**src/rtl/uart_tx_pkg.sv**
```systemverilog
// rtl/uart_tx_pkg.sv - shared state encoding and constants for the UART transmit frame
package uart_tx_pkg;

  localparam int   DEFAULT_DATA_WIDTH = 8;
  localparam logic TX_IDLE            = 1'b1;

  typedef enum logic [2:0] {
    S_IDLE   = 3'd0,
    S_START  = 3'd1,
    S_DATA   = 3'd2,
    S_PARITY = 3'd3,
    S_STOP   = 3'd4
  } state_t;

endpackage

```
**src/rtl/uart_tx_serializer.sv**
```systemverilog
// rtl/uart_tx_serializer.sv - LSB-first shift register and bit counter for the UART data bits
module uart_tx_serializer
  import uart_tx_pkg::*;
#(
  parameter int DATA_WIDTH = DEFAULT_DATA_WIDTH
) (
  input  logic                  clk,
  input  logic                  rst_n,
  input  logic                  load,
  input  logic                  shift_en,
  input  logic [DATA_WIDTH-1:0] data_in,
  output logic                  ser_bit,
  output logic                  ser_done
);

  localparam int CW = (DATA_WIDTH > 1) ? $clog2(DATA_WIDTH) : 1;

  logic [DATA_WIDTH-1:0] shreg;
  logic [CW-1:0]         cnt;

  always_ff @(posedge clk or negedge rst_n) begin
    if (!rst_n) begin
      shreg <= '0;
      cnt   <= '0;
    end else if (load) begin
      shreg <= data_in;
      cnt   <= '0;
    end else if (shift_en) begin
      shreg <= {1'b0, shreg[DATA_WIDTH-1:1]};
      cnt   <= cnt + CW'(1);
    end
  end

  // ser_bit is the bit the line will carry after this edge, so it looks one ahead while shifting.
  assign ser_bit  = shift_en ? shreg[1] : shreg[0];
  assign ser_done = (cnt == CW'(DATA_WIDTH - 1));

endmodule

```
**src/rtl/uart_tx_frame.sv**
```systemverilog
// rtl/uart_tx_frame.sv - UART transmit frame sequencer: start, data LSB-first, optional parity, stop
module uart_tx_frame
  import uart_tx_pkg::*;
#(
  parameter int DATA_WIDTH = DEFAULT_DATA_WIDTH
) (
  input  logic                  CLK,
  input  logic                  RST,
  input  logic [DATA_WIDTH-1:0] P_DATA,
  input  logic                  Data_Valid,
  input  logic                  PAR_EN,
  input  logic                  par_bit,
  output logic                  TX_OUT,
  output logic                  Busy
);

  state_t state;
  logic   par_q;
  logic   par_en_q;
  logic   load;
  logic   shift_en;
  logic   ser_bit;
  logic   ser_done;

  assign load     = (state == S_IDLE) && Data_Valid;
  assign shift_en = (state == S_DATA) && !ser_done;

  uart_tx_serializer #(
    .DATA_WIDTH(DATA_WIDTH)
  ) u_ser (
    .clk      (CLK),
    .rst_n    (RST),
    .load     (load),
    .shift_en (shift_en),
    .data_in  (P_DATA),
    .ser_bit  (ser_bit),
    .ser_done (ser_done)
  );

  // Outputs are registered with the state so TX_OUT/Busy always describe the current state.
  always_ff @(posedge CLK or negedge RST) begin
    if (!RST) begin
      state    <= S_IDLE;
      TX_OUT   <= TX_IDLE;
      Busy     <= 1'b0;
      par_q    <= 1'b0;
      par_en_q <= 1'b0;
    end else begin
      case (state)
        S_IDLE: begin
          if (Data_Valid) begin
            state    <= S_START;
            TX_OUT   <= 1'b0;
            Busy     <= 1'b1;
            par_en_q <= PAR_EN;
          end
        end
        S_START: begin
          // First cycle in which the upstream registered parity matches the accepted byte.
          par_q  <= par_bit;
          TX_OUT <= ser_bit;
          state  <= S_DATA;
        end
        S_DATA: begin
          if (!ser_done) begin
            TX_OUT <= ser_bit;
          end else if (par_en_q) begin
            TX_OUT <= par_q;
            state  <= S_PARITY;
          end else begin
            TX_OUT <= TX_IDLE;
            state  <= S_STOP;
          end
        end
        S_PARITY: begin
          TX_OUT <= TX_IDLE;
          state  <= S_STOP;
        end
        S_STOP: begin
          TX_OUT <= TX_IDLE;
          Busy   <= 1'b0;
          state  <= S_IDLE;
        end
        default: begin
          TX_OUT <= TX_IDLE;
          Busy   <= 1'b0;
          state  <= S_IDLE;
        end
      endcase
    end
  end

endmodule

```
**config.mk**
```make
export PLATFORM = ihp-sg13g2
export DESIGN_NAME = uart_tx_frame
export DESIGN_NICKNAME = d
export VERILOG_FILES = /design/src/rtl/uart_tx_pkg.sv /design/src/rtl/uart_tx_serializer.sv /design/src/rtl/uart_tx_frame.sv
export SDC_FILE = /design/constraint.sdc
export NUM_CORES = 1
export LEC_CHECK = 0
export BUFFER_PORTS_ARGS = -buffer_cell sg13g2_buf_2
export CELL_PAD_IN_SITES_DETAIL_PLACEMENT = 2
export CELL_PAD_IN_SITES_GLOBAL_PLACEMENT = 2
export CORE_AREA = 20 20 87 90
export CTS_CLUSTER_SIZE = 5
export DETAILED_ROUTE_END_ITERATION = 8
export DIE_AREA = 0 0 107 110
export PLACE_DENSITY = 0.73
export SLEW_MARGIN = 15
export SYNTH_ARGS = -nofsm -noshare
export SYNTH_HDL_FRONTEND = slang
export SYNTH_SLANG_ARGS = --single-unit
```
**constraint.sdc**
```tcl
create_clock -name CLK -period 0.97 [get_ports CLK]
set_input_delay 0 -clock CLK [delete_from_list [all_inputs] [get_ports CLK]]
set_output_delay 0 -clock CLK [all_outputs]
set_load 0.02 [all_outputs]
```
==> reports/results.txt, run 1 <==
Die height = 110 microns
Final min period = 0.898 ns
HPWL Detailed = 2.65 mm
Wire per inst = 27.2 microns
Fin crit share = 92.6%
First-pass GRT wire length = 5.52 mm
Metal2 Routed Length = 2.11 mm
Final hold vios = 0
Leakage = 153 nW
Area contributors post-synth = dfrbpq_1 55%, nand3_1 6.8%, buf_16 5.7%, o21ai_1 5.1%, nand2_1 5.0%
TritonCTS clock tree = done
Worst slack, placed = 0.0168 ns
Die footprint = 0.0118 sq mm
Crit Path Max Fanout = 8
Post-synthesis cell type count = 23
Clk pin slew, worst setup/hold paths = 0.06 ns
Slew Limit Fails = 0
# clock sinks = 18
Synth top area share = 55.0%
CP Launch Type = flop
Average vias per placed instance = 5.83
Area occupied by multi-input gates = 562 sq um
Max cap viols = 0
Hold Slack = 0.0108 ns
PD cells = 1440 mW/mm^2
Post-route DRC = 0
Fillcell total = 295
Metal4 WL = 0 microns
Cell taking the most area after synthesis = dfrbpq_1
Largest net degree at the start of global routing = 9
Worst hold-check path type = primary input to flop
Antenna cell count = 0
Max-fanout violation count = 0
Peak supply drop = 8.04 mV
Hold Startpoint = P_DATA[4]
WS Path Type = flop to flop
Area delta synth->final = 19.3%
TritonCTS Buffers = 5
Final worst slack = 0.0715 ns
Setup violations, final = 0
Starting Density = 37.4%
Core ar. = 0.00429 sq mm
Gate Count Post-Synth = 89
Clk_skew = 0.00746 ns
Worst Path Required = 1.02 ns
Mapped Area = 0.00160 sq mm
Status = finished, final reports clean
Metal3 WL = 1.34 mm
Final WL = 3.45 mm
Clock Root Buffer = buf_2
Die W = 107 microns
Worst Tran Pin Value = 0.221 ns
Final Wtd Congestion = 0.468
Vias in the first global route = 821
Sequential-to-total area share from yosys stat = 55.0%
# IOs = 15
DRT iter0 DRCs = 23
GR Util All Layers = 4.40%
Worst path arrival time = 0.95 ns
Critical path launch point = state[1]
Syn nets = 102
Number of synthesized register bits = 18
DR vias = 740
Layout net count = 140
Ys Warns = 1
Max clock buf depth = 2
DRT Pass-1 Iters = 4
FMAX = 1110 MHz
Reg-to-reg critical path startpoint = state[1]
Non-filler instance count after layout = 127
Critical Path End Type = flop
Clk Latency, worst-skew pair = 0.19 ns
Rows = 17
Placed Cells = 112
Slew HR = 91.2%
Syn_area_per_cell = 18.0 sq um
# H-tree levels = 2
Antenna-violating nets left = 0
IO Port Bufs = 14
GRT overflow = 0
TAP cells = 0
Share of post-route cells with drive strength above 1 = 23.6%
Sequential cell area = 885 sq um
Initial antenna violation count = 0
cells in the final DEF (no fill, tap or decap), drive strengths merged, types with 3 or more instances in the layout:
cell type,instances
a21oi,4
buf,34
nor2,4
dlygate4sd3,5
nor3,3
a22oi,5
nand3,12
dfrbpq,18
o21ai,9
inv,12
nand2,11
metal layers:
metal | vias to the layer above | global-route usage (%) | part of all wire (%)
Metal2 | 345 | 11.4 | 61
Metal5 | - | 0 | 0
Metal3 | 0 | 6.62 | 39
Metal4 | 0 | 0 | 0
Metal1 | 395 | - | -
worst max-delay path, cell delays in order (launching register included):
cell	delay, ns
dfrbpq_1	0.22
nand2b_1	0.14
nor3_2	0.17
buf_8	0.12
nand2_1	0.06
o21ai_1	0.05
sequential cells by signal (all words and copies together), names as in the netlist:
register and count:
par_q 1, Busy 1, u_ser.shreg 8, state 3, par_en_q 1, u_ser.cnt 3, TX_OUT 1
cell usage after synthesis, drive strengths merged:
| cell type | n |
|---|---|
| nand4 | 1 |
| a22oi | 5 |
| nor4 | 1 |
| nand2b | 1 |
| inv | 10 |
| nor2 | 4 |
| a21oi | 4 |
| and3 | 2 |
| and2 | 1 |
| o21ai | 9 |
| mux2 | 2 |
| buf | 3 |
| nand3 | 12 |
| nand2 | 11 |
| dfrbpq | 18 |
| a21o | 1 |
| nor2b | 1 |
| nor3 | 3 |
through the flow:
step                utilization (%)  power, mW  instance area [sq um]  setup TNS, ns
floorplan                         -       2.19                   1600              0
global placement               40.3       2.38                   1730              0
detailed placement             40.3       2.44                   1730              0
CTS                            43.2       2.73                   1850              0
global route                   44.6       2.94                   1910       -0.00173
finish                         44.6       2.76                   1910              0
what timing repair did:
| item | in CTS | in global routing |
|---|---|---|
| hold buffers | 4 | 1 |
| hold endpoints to repair | 4 | 1 |
| setup endpoints to repair | 0 | 9 |
| resized for setup | 0 | 6 |
| setup buffers | 0 | 3 |
area by class of cell:
cell class	count	share of cell area [%]
Clock buffer	5	2.37
Clock inverter	2	0.569
Inverter	10	3.13
Multi-Input combinational cell	58	29.4
Sequential cell	18	46.3
Timing Repair Buffer	34	18.3
final timing paths:
path	cells past startpoint	endpoint	slack (ns)
worst max-delay path	5	par_en_q	0.07
worst min-delay path	3	u_ser.shreg[4]	0.01
worst max register to register	5	par_en_q	0.07
worst min register to register	2	Busy	0.31
max in group asynchronous	2	par_q	0.62
min in group asynchronous	1	u_ser.shreg[4]	0.05
where the power goes:
group | internal (mW) | switching (mW)
clock | 0.109 | 0.169
combinational | 0.400 | 0.452
sequential | 1.47 | 0.165
cell families (layout without fill, tap and decap cells):
family,count (synthesis),count (layout),share of synthesized area [%]
and+or+nand+nor,37,37,21.3
AOI/OAI and AO/OA,19,19,11.5
DFF,18,18,55.0
muxes,2,2,2.26
buffers and inverters,13,51,9.96
Note: power is estimated with default switching activity, not from simulation.
==> run 2: changes to the inputs <==
- RECOVER_POWER: not set -> 25
- SLEW_MARGIN: 15 -> not set
==> run 2 against run 1 <==
  * Register-to-register slack is essentially flat
  * Count of clock-buffer cells in the layout did not move
  * Total power barely moved
  * Via count is the same
  * Sequential cell count is the same
  * Combinational power is essentially flat
  * Die area is the same
  * Sequential power hardly changed
  * Hold slack is essentially flat
  * Clock power is essentially flat
  * Core utilization barely moved
  * Clock skew hardly changed
  * Critical endpoint unchanged
  * Largest cell class unchanged
==> reports/results.txt, run 2 (synthesized netlist as in run 1, its figures left out) <==
IO Port Bufs = 14
Clk Latency, worst-skew pair = 0.19 ns
PD cells = 1450 mW/mm^2
Die footprint = 0.0118 sq mm
Peak supply drop = 8.04 mV
Largest net degree at the start of global routing = 9
Starting Density = 37.4%
Hold depth = 3
Worst hold-check path type = primary input to flop
Design area = 0.00191 sq mm
Wire per inst = 27.1 microns
Clock Root Buffer = buf_2
Most frequent cells in the layout = 19 x buf_2, 16 x dfrbpq_1, 12 x nand3_1, 12 x buf_1
Hold Startpoint = P_DATA[4]
Fin crit share = 92.6%
Max-fanout violation count = 0
Highest metal used = Metal3
Antenna-violating nets left = 0
TritonCTS Buffers = 5
Antenna cell count = 0
# H-tree levels = 2
Metal3 WL = 1.34 mm
Critical Path End Type = flop
Commonest non-fill, non-tap cell in the layout = buf_2
Post-route DRC = 0
Reg-to-reg critical path startpoint = state[1]
HPWL Detailed = 2.65 mm
Die W = 107 microns
DR vias = 740
Final WL = 3.45 mm
TAP cells = 0
Max cap viols = 0
Largest register FFs = 8
GR Util All Layers = 4.40%
GRT overflow = 0
WS Path Type = flop to flop
Worst Tran Pin Value = 0.221 ns
Setup violations, final = 0
Share of post-route cells with drive strength above 1 = 22.8%
Leakage = 153 nW
Status = finished, final reports clean
Worst R2R End = par_en_q
Final min period = 0.898 ns
Top flop regs = u_ser.shreg: 8 flops, state: 3 flops, u_ser.cnt: 3 flops
Final worst slack = 0.0716 ns
Final hold vios = 0
Slew HR = 91.2%
# clock sinks = 18
Final Wtd Congestion = 0.468
Die height = 110 microns
TritonCTS clock tree = done
R2r setup slk = 0.07 ns
Crit Path Max Fanout = 8
Initial antenna violation count = 0
First-pass GRT wire length = 5.52 mm
Reg2Reg Depth = 5
Clk_skew = 0.00746 ns
Clk pin slew, worst setup/hold paths = 0.06 ns
Metal4 WL = 0 microns
CP Launch Type = flop
Hold Path Sink = u_ser.shreg[4]
Layout net count = 140
Fillcell total = 296
DRT iter0 DRCs = 23
# IOs = 15
Worst slack, placed = 0.0168 ns
Vias in the first global route = 821
Max clock buf depth = 2
DRT Pass-1 Iters = 4
Top reg by flops = u_ser.shreg
Worst Path Required = 1.02 ns
Slew Limit Fails = 0
Worst path arrival time = 0.95 ns
Metal2 Routed Length = 2.11 mm
Area delta synth->final = 19.2%
Area after DPL = 0.00173 sq mm
Rows = 17
FMAX = 1110 MHz
Average vias per placed instance = 5.83
Core ar. = 0.00429 sq mm
==> run 2: cell types whose count changed in the layout (fill, tap and decap cells not counted) <==
| cell | change |
|---|---|
| buf_1 | +1 |
| buf_2 | -1 |
==> run 2: timing repair <==
item                                    CTS  global route
hold endpoints to repair                  4             1
gates resized for setup                   0             6
endpoints found under the setup margin    0             9
hold buffers                              4             1
setup buffers                             0             3
==> run 2: worst max-delay path by stage <==
stage | startpoint | slack, ns | endpoint | cells after the start
floorplan | state[1] | 0.10 | u_ser.cnt[2] | 4
global placement | state[2] | 0.06 | u_ser.shreg[4] | 5
detailed placement | state[2] | 0.02 | u_ser.shreg[3] | 5
CTS | state[2] | 0.006 | u_ser.shreg[3] | 5
global route | state[1] | -0.002 | u_ser.shreg[1] | 5
finish | state[1] | 0.07 | par_en_q | 5
==> run 2: cell type report <==
type | count | area, sq um | share of cell area [%]
Multi-Input combinational cell | 58 | 562 | 29.4
Sequential cell | 18 | 885 | 46.3
Clock buffer | 5 | 45.4 | 2.37
Timing Repair Buffer | 34 | 348 | 18.2
Inverter | 10 | 59.9 | 3.13
Clock inverter | 2 | 10.9 | 0.569
==> run 2: where the power goes <==
| part | internal (mW) | switching [mW] | total (mW) |
|---|---|---|---|
| sequential | 1.47 | 0.165 | 1.63 |
| combinational | 0.399 | 0.452 | 0.851 |
| clock | 0.109 | 0.169 | 0.278 |
==> run 2: critical path: stages, from the launching register on <==
cell and delay [ns]:
dfrbpq_1 0.22, nand2b_1 0.14, nor3_2 0.17, buf_8 0.12, nand2_1 0.06, o21ai_1 0.05
==> run 2: per-stage QoR <==
stage	instances	setup TNS (ns)	hold WS (ns)	utilization (%)	power, mW
finish	127	0	0.0109	44.6	2.76
detailed placement	112	0	0.183	40.3	2.44
global placement	112	0	0.170	40.3	2.38
global route	127	-0.00173	0.0141	44.6	2.94
floorplan	89	0	0.0956	-	2.19
CTS	123	0	0.000930	43.2	2.73
==> run 2: metal layers <==
layer	track usage (%)	vias up
Metal5	0	-
Metal3	6.62	0
Metal4	0	0
Metal1	-	395
Metal2	11.4	345
